==> config.mk <==
export PLATFORM = ihp-sg13g2
export DESIGN_NAME = ti_sbox_sequencer
export DESIGN_NICKNAME = d
export VERILOG_FILES = /design/src/rtl/aes_ti_pkg.sv /design/src/rtl/ti_valid_pipe.sv /design/src/rtl/ti_sbox_sequencer.sv
export SDC_FILE = /design/constraint.sdc
export NUM_CORES = 1
export LEC_CHECK = 0
export BUFFER_PORTS_ARGS = -buffer_cell sg13g2_buf_2
export CAP_MARGIN = 20
export CORE_AREA = 24 24 87 90
export CTS_CLUSTER_DIAMETER = 200
export DETAILED_ROUTE_END_ITERATION = 10
export DIE_AREA = 0 0 111 114
export PLACE_DENSITY = 0.48
export REMOVE_ABC_BUFFERS = 1
export SETUP_SLACK_MARGIN = 0.4
export SYNTH_ARGS = -nofsm -noshare
export SYNTH_HDL_FRONTEND = slang
export SYNTH_SLANG_ARGS = --single-unit
==> constraint.sdc <==
create_clock -name ClkxCI -period 1.43 [get_ports ClkxCI]
set_clock_uncertainty 0.05 [all_clocks]
set_input_delay 0.0715 -clock ClkxCI [delete_from_list [all_inputs] [get_ports ClkxCI]]
set_output_delay 0.0715 -clock ClkxCI [all_outputs]
set_load 0.02 [all_outputs]
==> src/rtl/aes_ti_pkg.sv <==
// Shared types and constants for the threshold-implementation AES S-box sequencer.
// Optional fresh-mask handshake is enabled with the AES_TI_REMASK_EN macro.
package aes_ti_pkg;

    localparam int STAGES_DEF    = 4;
    localparam int NUM_BYTES_DEF = 4;

    typedef enum logic [1:0] {
        IDLE  = 2'd0,
        ISSUE = 2'd1,
        DRAIN = 2'd2
    } sbox_state_e;

    // Counter width; never below 1 so a single-byte request still has a select bit.
    function automatic int clog2_min1(input int n);
        int w;
        w = 1;
        while ((32'sd1 << w) < n) w = w + 1;
        return w;
    endfunction

endpackage

==> src/rtl/ti_valid_pipe.sv <==
// Valid shift register mirroring the S-box pipeline: vld_o[k] is the load enable
// of register k, out_o is the registered enable of the last stage.
module ti_valid_pipe #(
    parameter int STAGES = 4
) (
    input  logic              clk_i,
    input  logic              rst_i,
    input  logic              vld_i,
    output logic [STAGES-1:0] vld_o,
    output logic              out_o
);

    logic [STAGES-1:0] vld_q;

    always_ff @(posedge clk_i) begin
        if (rst_i) begin
            vld_q <= '0;
        end else begin
            vld_q <= STAGES'({vld_q, vld_i});
        end
    end

    // Stage 0 loads in the issue cycle itself; stage k one cycle after stage k-1.
    assign vld_o = STAGES'({vld_q, vld_i});
    assign out_o = vld_q[STAGES-1];

endmodule

==> src/rtl/ti_sbox_sequencer.sv <==
// Control sequencer for the pipelined TI AES S-box: issues bytes, drives stage
// enables and result-slot captures. AES_TI_REMASK_EN adds the fresh-mask handshake.
module ti_sbox_sequencer import aes_ti_pkg::*; #(
    parameter  int STAGES    = STAGES_DEF,
    parameter  int NUM_BYTES = NUM_BYTES_DEF,
    localparam int SelW      = clog2_min1(NUM_BYTES)
) (
    input  logic              ClkxCI,
    input  logic              RstxRI,
    input  logic              StartxSI,
    output logic              BusyxSO,
    output logic              IssuexSO,
    output logic [SelW-1:0]   ByteSelxDO,
    output logic [STAGES-1:0] EnxSO,
    output logic              CapturexSO,
    output logic [SelW-1:0]   CapSelxDO,
    output logic              DonexSO,
`ifdef AES_TI_REMASK_EN
    output logic              RndReqxSO,
    input  logic              RndVldxSI,
`endif
    output sbox_state_e       DbgStatexDO
);

    localparam logic [SelW-1:0] LastIdx = SelW'(NUM_BYTES - 1);

    sbox_state_e       state_q;
    logic [SelW-1:0]   issue_cnt_q;
    logic [SelW-1:0]   cap_cnt_q;
    logic [STAGES-1:0] vld;
    logic              issue;
    logic              pipe_out;
    logic              capture;
    logic              last_issue;
    logic              done;

    // Handshakes: StartxSI is taken only in a cycle with BusyxSO=0 and is never queued;
    // with remasking, a byte issues only in a cycle where RndReqxSO and RndVldxSI are both 1.
`ifdef AES_TI_REMASK_EN
    logic cap_dly_q;

    assign issue = (state_q == ISSUE) && RndVldxSI;

    // Mask refresh adds one register between the last stage and the result slot.
    always_ff @(posedge ClkxCI) begin
        if (RstxRI) begin
            cap_dly_q <= 1'b0;
        end else begin
            cap_dly_q <= pipe_out;
        end
    end

    assign capture   = cap_dly_q;
    assign RndReqxSO = (state_q == ISSUE);
`else
    assign issue   = (state_q == ISSUE);
    assign capture = pipe_out;
`endif

    ti_valid_pipe #(
        .STAGES (STAGES)
    ) u_valid_pipe (
        .clk_i (ClkxCI),
        .rst_i (RstxRI),
        .vld_i (issue),
        .vld_o (vld),
        .out_o (pipe_out)
    );

    assign last_issue = issue && (issue_cnt_q == LastIdx);
    assign done       = capture && (cap_cnt_q == LastIdx);

    always_ff @(posedge ClkxCI) begin
        if (RstxRI) begin
            state_q     <= IDLE;
            issue_cnt_q <= '0;
            cap_cnt_q   <= '0;
        end else begin
            case (state_q)
                IDLE:    if (StartxSI)   state_q <= ISSUE;
                ISSUE:   if (last_issue) state_q <= DRAIN;
                DRAIN:   if (done)       state_q <= IDLE;
                default:                 state_q <= IDLE;
            endcase

            if (issue && (issue_cnt_q != LastIdx)) issue_cnt_q <= issue_cnt_q + SelW'(1);
            if (capture && (cap_cnt_q != LastIdx)) cap_cnt_q <= cap_cnt_q + SelW'(1);

            if ((state_q == DRAIN) && done) begin
                issue_cnt_q <= '0;
                cap_cnt_q   <= '0;
            end
        end
    end

    assign BusyxSO     = (state_q != IDLE);
    assign IssuexSO    = issue;
    assign ByteSelxDO  = issue_cnt_q;
    assign EnxSO       = vld;
    assign CapturexSO  = capture;
    assign CapSelxDO   = cap_cnt_q;
    assign DonexSO     = done;
    assign DbgStatexDO = state_q;

endmodule

==> impl_metrics.tcl, run 1 <==
set metrics [dict create \
    routed_via_density 4.79 \
    grt_pass1_wl_mm 2.60 \
    cts-resized-gates 0 \
    setup_tns_ps 0 \
    multi_input_area_um2 272 \
    crit_path_start_kind "primary input" \
    critPathMaxFanout 7 \
    clkSlewWorstSetupHoldPaths_ps 60 \
    cts_tree "built" \
    track_usage_pct 2.05 \
    seqCellArea_um2 490 \
    maxCapViolCount 0 \
    io_pins 17 \
    required_ps 1410 \
    worst-path-stages 4 \
    ff2ff_setup_slack_ps 660 \
    synth_area_leaders "dfrbpq_1 61%, nor4_2 5.4%, a21oi_1 4.5%, nor2b_1 4.5%, nor3_1 4.5%" \
    route.detailed.drc 0 \
    grt_max_degree 8 \
    worstSetupPathType "primary input to register" \
    ctsHoldBuffers 1 \
    cpMaxStageDelayCell "dlygate4sd3_1" \
    ys_warn_count 1 \
    clock_path_buffers 2 \
    ys_seq_area_share_pct 60.7 \
    critPathMaxStageDelay_ps 360 \
    taps 0 \
    cts_buffers 3 \
    fin_crit_ps 843 \
    r2r-start "DbgStatexDO[0]" \
    fin_nets 76 \
    core_area_um2 3800 \
    worstReg2RegEnd "ByteSelxDO[0]" \
    vdd_ir_drop_max_uv 1590 \
    cp-startpoint "RstxRI" \
    netlist_area_um2 807 \
    drv_slew 0 \
    dieArea_um2 12700 \
    drt_wl_total_mm 1.63 \
    powerDensity_nw_per_um2 512 \
    fin_crit_sh_pct 59.0 \
    whs_ps 62.6 \
    num_rows 16 \
    nFillCells 275 \
    area_growth_pct 30.3 \
    synth_seq_cells 10 \
    clock-sinks 10 \
    die_w_um 111 \
    antenna_found_initial 0 \
    max_freq_ghz 1.19 \
    wire_per_inst_um 23.0 \
    layout-drive-gt1-share_pct 35.2 \
    vias 340 \
    grt_pass1_vias 382 \
    ant_nets 0 \
    critical_path_buf_inv_count 3 \
    cp_cell_sequence "dlygate4sd3_1, buf_2, buf_1, nor4_2" \
    p_leak_nw 174 \
    post-cts-setup-buffers 0 \
    insertedDiodeCount 0 \
    drtPass1Iterations 3 \
    place.gp.congestion 0.486 \
    drt_iter0_drc 23 \
    outcome "finished, final reports clean" \
    die_height_um 114 \
    critical-path-top-delay-family "buffers and inverters" \
    yosysTopAreaCell "dfrbpq_1" \
    layout_common_cells "19 x buf_2, 10 x dfrbpq_1, 10 x tiehi" \
    rsz0062_at_grt "false" \
    arrival_ps 820 \
    htreeDepth 1 \
    endpoint "ByteSelxDO[1]" \
    cts_root_buffer "buf_2" \
    slew_headroom_pct 93.7 \
    netlist_instances 43 \
    setup_viol 0 \
    hold_violations 0 \
    tightest_slew_ps 158 \
    insertion_delay_ps 160 \
    cp-end-kind "register" \
    syn_area_per_cell_um2 18.8 \
    drv_fanout 0 \
    start_util_pct 21.2 \
    synth.top_cell.area_share_pct 60.7 \
    hpwlAfterDp_mm 1.34 \
    synth.distinct_cells 18 \
    hold_path.class "primary input to register" \
    grt-ovfl-total 0 \
    rr_worst_depth 3 \
    final_common_cell "buf_2" \
    portBuffers 16 \
]
[synth_stat cells]
cell type,count
or2_2,1
inv_1,2
buf_2,1
nor3_1,4
nor2b_1,4
nor2_2,1
nand3_1,3
nor4_2,2
dfrbpq_1,10
tiehi,1
buf_1,1
nor2_1,3
a21oi_1,4
nand2b_1,2
inv_4,1
nand2_1,1
o21ai_1,1
nand2b_2,1
[how the worst min path moves through the flow]
stage / slack (ps) / to / cells past startpoint / from
final: 60 / DbgStatexDO[0] / 3 / StartxSI
after global routing: 50 / DbgStatexDO[0] / 3 / StartxSI
after CTS: 50 / DbgStatexDO[0] / 3 / StartxSI
after detailed placement: 170 / u_valid_pipe.vld_q[2] / 2 / RstxRI
after global placement: 170 / u_valid_pipe.vld_q[2] / 2 / RstxRI
after floorplan: 70 / DbgStatexDO[1] / 1 / RstxRI
[power breakdown]
group	switching, mW	internal, mW	total [mW]
clock	0.0561	0.0417	0.0979
combinational	0.0266	0.0192	0.0458
sequential	0.00735	0.388	0.395
[final cells by class]
class / instances / area share (%)
Tie cell: 10 / 6.90
Inverter: 3 / 2.07
Multi-Input combinational cell: 27 / 25.9
Clock buffer: 3 / 2.59
Timing Repair Buffer: 18 / 16.0
Sequential cell: 10 / 46.6
[through the flow]
stage | total power [mW] | setup slack [ps] | util, % | std cells | instance area (um2)
2_1_floorplan | 0.425 | 637 | - | 50 | 856
3_3_place_gp | 0.447 | 679 | 26.5 | 67 | 1010
3_5_place_dp | 0.446 | 655 | 26.5 | 67 | 1010
4_1_cts | 0.547 | 573 | 27.7 | 71 | 1050
5_1_grt | 0.563 | 501 | 27.7 | 71 | 1050
6_report | 0.539 | 587 | 27.7 | 71 | 1050
[logic make-up (layout without fill, tap and decap cells)]
family | count (synthesis) | after routing | share of synthesized area, %
flops | 10 | 10 | 60.7
simple gates | 22 | 22 | 28.1
other cells | 1 | 10 | 0.899
buf+inv | 5 | 24 | 4.72
compound gates | 5 | 5 | 5.62
[flip-flops by register name (all words and copies together), names as in the netlist]
| name | flops |
|---|---|
| DbgStatexDO | 2 |
| u_valid_pipe.vld_q | 4 |
| CapSelxDO | 2 |
| ByteSelxDO | 2 |
[layer usage]
metal	track usage, %	vias up	wire, um
Metal1	-	198	-
Metal2	5.98	142	1020
Metal3	2.70	0	612
Metal4	0	0	0
Metal5	0	-	0
[worst min-delay path: stages]
cell,delay (ps)
buf_2,60
o21ai_1,80
nor3_1,40
Power figures use the tool's default switching activity.
==> inputs of run 2 (changes only) <==
Clock period 1.43 ns to 0.8 ns, I/O delays scaled along.
==> run 2 against run 1 <==
Net effect:
- count of clock-buffer cells in the layout unchanged
- die area did not move
- core utilization up 8.6 points
- global-route usage barely moved
- final area is 31% higher
- clock power rose by 82%
- non-clock buffer count up 12
- critical path depth down 1
- final cell count is 17% higher
- hold slack got worse by 44 ps
- critical path type is now register to primary output
==> impl_metrics.tcl, run 2 (synthesized netlist as in run 1, its figures left out) <==
set metrics [dict create \
    required_ps 710 \
    vdd_ir_drop_max_uv 3750 \
    grt-ovfl-total 0 \
    grt_pass1_wl_mm 2.62 \
    insertedDiodeCount 0 \
    die_height_um 114 \
    hold_path.class "primary input to register" \
    place.gp.congestion 0.486 \
    clock-sinks 10 \
    final_common_cell "buf_2" \
    slew_headroom_pct 95.1 \
    fin_ws_ps 52.6 \
    arrival_ps 660 \
    worstSetupPathType "register to primary output" \
    multi_input_area_um2 305 \
    clkSlewWorstSetupHoldPaths_ps 60 \
    core_area_um2 3800 \
    fin_util_pct 36.3 \
    htreeDepth 1 \
    taps 0 \
    portBuffers 16 \
    whs_ps 18.6 \
    setup_tns_ps 0 \
    ctsHoldBuffers 0 \
    cts_root_buffer "buf_2" \
    layout-drive-gt1-share_pct 56.6 \
    max_flop_register "u_valid_pipe.vld_q" \
    outcome "finished, final reports clean" \
    vias 389 \
    drv_fanout 0 \
    track_usage_pct 2.07 \
    drtPass1Iterations 3 \
    powerDensity_nw_per_um2 735 \
    ant_nets 0 \
    num_rows 16 \
    fin_crit_ps 747 \
    hpwlAfterDp_mm 1.36 \
    max_freq_ghz 1.34 \
    fin_cells 83 \
    start_util_pct 21.2 \
    grt_pass1_vias 419 \
    setup_viol 0 \
    fin_nets 88 \
    hold_violations 0 \
    dieArea_um2 12700 \
    metal3_length_um 671 \
    grt_max_degree 8 \
    drt_iter0_drc 15 \
    insertion_delay_ps 160 \
    route.detailed.drc 0 \
    wire_per_inst_um 22.3 \
    dp.cells 70 \
    p_total_mw 1.01 \
    drv_slew 0 \
    largest_reg_flops 4 \
    layout_common_cells "14 x buf_2, 13 x buf_8, 10 x tiehi" \
    critPathMaxFanout 3 \
    io_pins 17 \
    cts_tree "built" \
    antenna_found_initial 0 \
    maxCapViolCount 0 \
    die_w_um 111 \
    nFillCells 257 \
    metal4_length_um 6 \
    area_growth_pct 71.0 \
    clock_path_buffers 2 \
    placed_cell_area_um2 1030 \
    cp-end-kind "primary output" \
    seqCellArea_um2 504 \
    fin_area_um2 1380 \
    wirelength_metal2_mm 1.17 \
    crit_path_start_kind "register" \
    rsz0062_at_grt "true" \
    drt_wl_total_mm 1.85 \
    place_ws_ps 44.5 \
    p_leak_nw 162 \
    tightest_slew_ps 123 \
    routed_via_density 4.69 \
    fin_crit_sh_pct 93.4 \
    cts_buffers 3 \
]
==> run 2: cell types whose count changed in the layout (fill, tap and decap cells not counted), moves of 5 or more <==
| cell | delta |
|---|---|
| dfrbpq_2 | +8 |
| buf_8 | +13 |
| dfrbpq_1 | -8 |
| buf_1 | +5 |
| buf_2 | -5 |
==> run 2: path summary, 6_finish.rpt <==
path / startpoint / endpoint / slack, ps / cells after the start
worst min register to register: u_valid_pipe.vld_q[1] / u_valid_pipe.vld_q[2] / 250 / 1
worst min-delay path: RstxRI / DbgStatexDO[1] / 20 / 2
worst max-delay path: DbgStatexDO[1] / BusyxSO / 50 / 3
worst max register to register: DbgStatexDO[1] / DbgStatexDO[1] / 50 / 4
==> run 2: per-layer routing <==
metal / GRT usage (%) / vias up / share of wire [%]
Metal5: 0 / - / 0
Metal2: 5.78 / 167 / 63
Metal1: - / 220 / -
Metal4: 0 / 0 / 0.32
Metal3: 2.90 / 2 / 36
==> run 2: report_power, final <==
part	internal (mW)	total [mW]	switching, mW
Sequential	0.698	0.712	0.0139
Clock	0.0747	0.178	0.103
Combinational	0.0686	0.125	0.0564
Total	0.841	1.01	0.173
==> run 2: what timing repair did <==
action | CTS | global route
endpoints found under the setup margin | 24 | 24
pin swaps | 8 | 3
setup buffers | 8 | 2
gates resized for setup | 29 | 7
==> run 2: critical path, stage by stage (launching register included) <==
cell,delay [ps]
dfrbpq_2,200
buf_2,80
or2_2,140
buf_8,80
==> run 2: layout make-up <==
class | count | share of cell area (%)
flip-flops and latches | 10 | 36.5
inverters | 3 | 1.58
clock buffers | 3 | 1.97
repair buffers | 30 | 32.6
multi-input cells | 27 | 22.1
tie cells | 10 | 5.26
==> inputs of run 3 (changes only) <==
Settings changed: ABC_AREA set to 1, PLACE_DENSITY 0.48 to 0.45.
==> run 3 against run 2 <==
Net effect:
- the flow now finishes with violations (hold timing)
- global-route usage rose by 0.066 points
- first-iteration DRC count grew 150%
- combinational power up 37%
- register-to-register slack hardly changed
- wire length fell by 6.1%
- final area decreased by 5.9%
- largest cell class unchanged
- critical path depth up 3
- power increased by 5.6%
==> impl_metrics.tcl, run 3 <==
set metrics [dict create \
    antenna_found_initial 0 \
    grt-ovfl-total 0 \
    synth_area_leaders "dfrbpq_1 61%, nor2_1 7.2%, nand2_2 5.4%, nor2b_1 4.5%, nand2_1 3.6%" \
    dp.cells 73 \
    yosys.area_share.simple_pct 28.4 \
    setup_viol 0 \
    ant_nets 0 \
    clkSlewWorstSetupHoldPaths_ps 60 \
    metal3_length_um 558 \
    wirelength_metal2_mm 1.17 \
    layout_common_cells "14 x buf_2, 10 x tiehi, 10 x buf_8" \
    dieArea_um2 12700 \
    hold_path.class "primary input to register" \
    critPathMaxFanout 3 \
    nFillCells 266 \
    cpMaxStageDelayCell "dfrbpq_2" \
    hpwlAfterDp_mm 1.30 \
    vias 378 \
    cts_buffers 3 \
    fin_util_pct 34.2 \
    tightest_slew_ps 109 \
    seqCellArea_um2 506 \
    required_ps 800 \
    maxCapViolCount 0 \
    drv_fanout 0 \
    num_rows 16 \
    synth_ff_type "dfrbpq_1" \
    synth_comb_area_leader "simple AND/OR/NAND/NOR gates" \
    largest_reg_flops 4 \
    rr_worst_depth 6 \
    path_common_cell "nor2_1" \
    ys_warn_count 1 \
    synth.distinct_cells 17 \
    cts_root_buffer "buf_2" \
    vdd_ir_drop_max_uv 2930 \
    hold_path_depth 2 \
    layout-drive-gt1-share_pct 51.2 \
    whs_ps -36.1 \
    drv_slew 0 \
    r2r-start "DbgStatexDO[0]" \
    cp_cell_sequence "inv_4, nor2_2, buf_2, nor2_1, nand2b_1, nor2_1" \
    start_util_pct 21.2 \
    clock-sinks 10 \
    max_flop_register "u_valid_pipe.vld_q" \
    grt_pass1_vias 395 \
    die_height_um 114 \
    syn_area_per_cell_um2 16.8 \
    powerDensity_nw_per_um2 825 \
    p_total_mw 1.07 \
    die_w_um 111 \
    grt_pass1_wl_mm 2.68 \
    synth.top_cell.area_share_pct 60.8 \
    drt_wl_total_mm 1.74 \
    critPathMaxStageDelay_ps 210 \
    arrival_ps 740 \
    worstSetupPathType "register to register" \
    worstReg2RegEnd "ByteSelxDO[0]" \
    ff2ff_setup_slack_ps 60 \
    violations "hold timing" \
    yosysTopAreaCell "dfrbpq_1" \
    grt_max_degree 6 \
    ys_seq_area_share_pct 60.8 \
    place.gp.congestion 0.486 \
    multi_input_area_um2 269 \
    cts_tree "built" \
    place_ws_ps 60.3 \
    yosysMostFrequentCell "dfrbpq_1" \
    route.detailed.drc 0 \
    slew_headroom_pct 95.7 \
    fin_crit_ps 745 \
    netlist_area_um2 806 \
    drt_iter0_drc 37 \
    track_usage_pct 2.14 \
    cp-end-kind "register" \
    p_leak_nw 163 \
    rsz0062_at_grt "true" \
    netlist_instances 48 \
    drtPass1Iterations 3 \
    crit_path_start_kind "register" \
    clock_path_buffers 2 \
    synth_seq_cells 10 \
    core_area_um2 3800 \
    insertedDiodeCount 0 \
    synthXorXnorAreaFrac_pct 0 \
    max_freq_ghz 1.34 \
    fin_nets 91 \
    area_growth_pct 61.3 \
    io_pins 17 \
    synthMuxAreaShare_pct 0 \
    wire_per_inst_um 20.2 \
    synth-compound-area-share_pct 3.38 \
    worstHoldEndpoint "u_valid_pipe.vld_q[1]" \
    fin_crit_sh_pct 93.1 \
    hold_violations 3 \
    insertion_delay_ps 160 \
    routed_via_density 4.40 \
    taps 0 \
    final_common_cell "buf_2" \
    min_from "RstxRI" \
    htreeDepth 1 \
    fin_ws_ps 55.2 \
    yosys-top-cells-count "10 x dfrbpq_1, 8 x nor2_1, 5 x inv_1" \
    portBuffers 16 \
    outcome "complete, but fails checks" \
    metal4_length_um 7 \
    fin_cells 86 \
]
run 3: cell types whose count changed in the layout (fill, tap and decap cells not counted), moves of 2 or more:
cell / change
nor2_1: +6
nand2_2: +5
buf_8: -3
inv_1: +3
nand2_1: +2
nor3_1: -2
nor3_2: -2
nor4_2: -2
run 3: stage by stage:
step           instance area (um2)  TNS (ps)
2_1_floorplan                  864      -202
3_3_place_gp                  1020         0
6_report                      1300         0
5_1_grt                       1300         0
3_5_place_dp                  1020         0
4_1_cts                       1240         0
run 3: cell families (layout without fill, tap and decap cells):
kind of cell | after synthesis | in the layout
AO/OA/AOI/OAI | 3 | 3
buffers and inverters | 8 | 37
flip-flops | 10 | 10
other | 1 | 10
AND/OR/NAND/NOR | 26 | 26
run 3: worst max-delay path by stage:
| stage | from | endpoint | slack, ps | cells after the start |
|---|---|---|---|---|
| final | DbgStatexDO[0] | ByteSelxDO[0] | 60 | 6 |
| after global routing | DbgStatexDO[0] | ByteSelxDO[0] | 10 | 6 |
| after CTS | DbgStatexDO[0] | ByteSelxDO[0] | 70 | 6 |
| after detailed placement | DbgStatexDO[0] | DbgStatexDO[1] | 60 | 6 |
| after global placement | DbgStatexDO[0] | DbgStatexDO[1] | 70 | 6 |
| after floorplan | DbgStatexDO[0] | DbgStatexDO[1] | -60 | 6 |
run 3: area by class of cell:
cell class / instances / area share [%]
tie: 10 / 5.59
inverter: 7 / 3.49
timing repair buffer: 27 / 29.2
sequential: 10 / 39.0
clock buffer: 3 / 2.09
multi-input combinational: 29 / 20.7
run 3: report_power, final:
| part | internal [mW] | switching (mW) |
|---|---|---|
| Combinational | 0.0887 | 0.0821 |
| Clock | 0.0747 | 0.103 |
| Sequential | 0.709 | 0.0138 |
| Total | 0.872 | 0.199 |
run 3: repair_timing:
action	CTS	global route
resized for setup	17	7
pin swaps	3	1
endpoints found under the hold margin	3	3
endpoints found under the setup margin	24	24
setup buffers	8	2
run 3: worst max-delay path: cells and delay by family, from the launching register on:
kind	cells	cell delay [ps]
simple gates	4	240
flops	1	210
buf+inv	2	140
run 3: metal layers:
layer	up-vias	part of all wire, %	global-route usage, %
Metal3	2	32	2.33
Metal2	155	67	6.86
Metal5	-	0	0
Metal1	221	-	-
Metal4	0	0.40	0
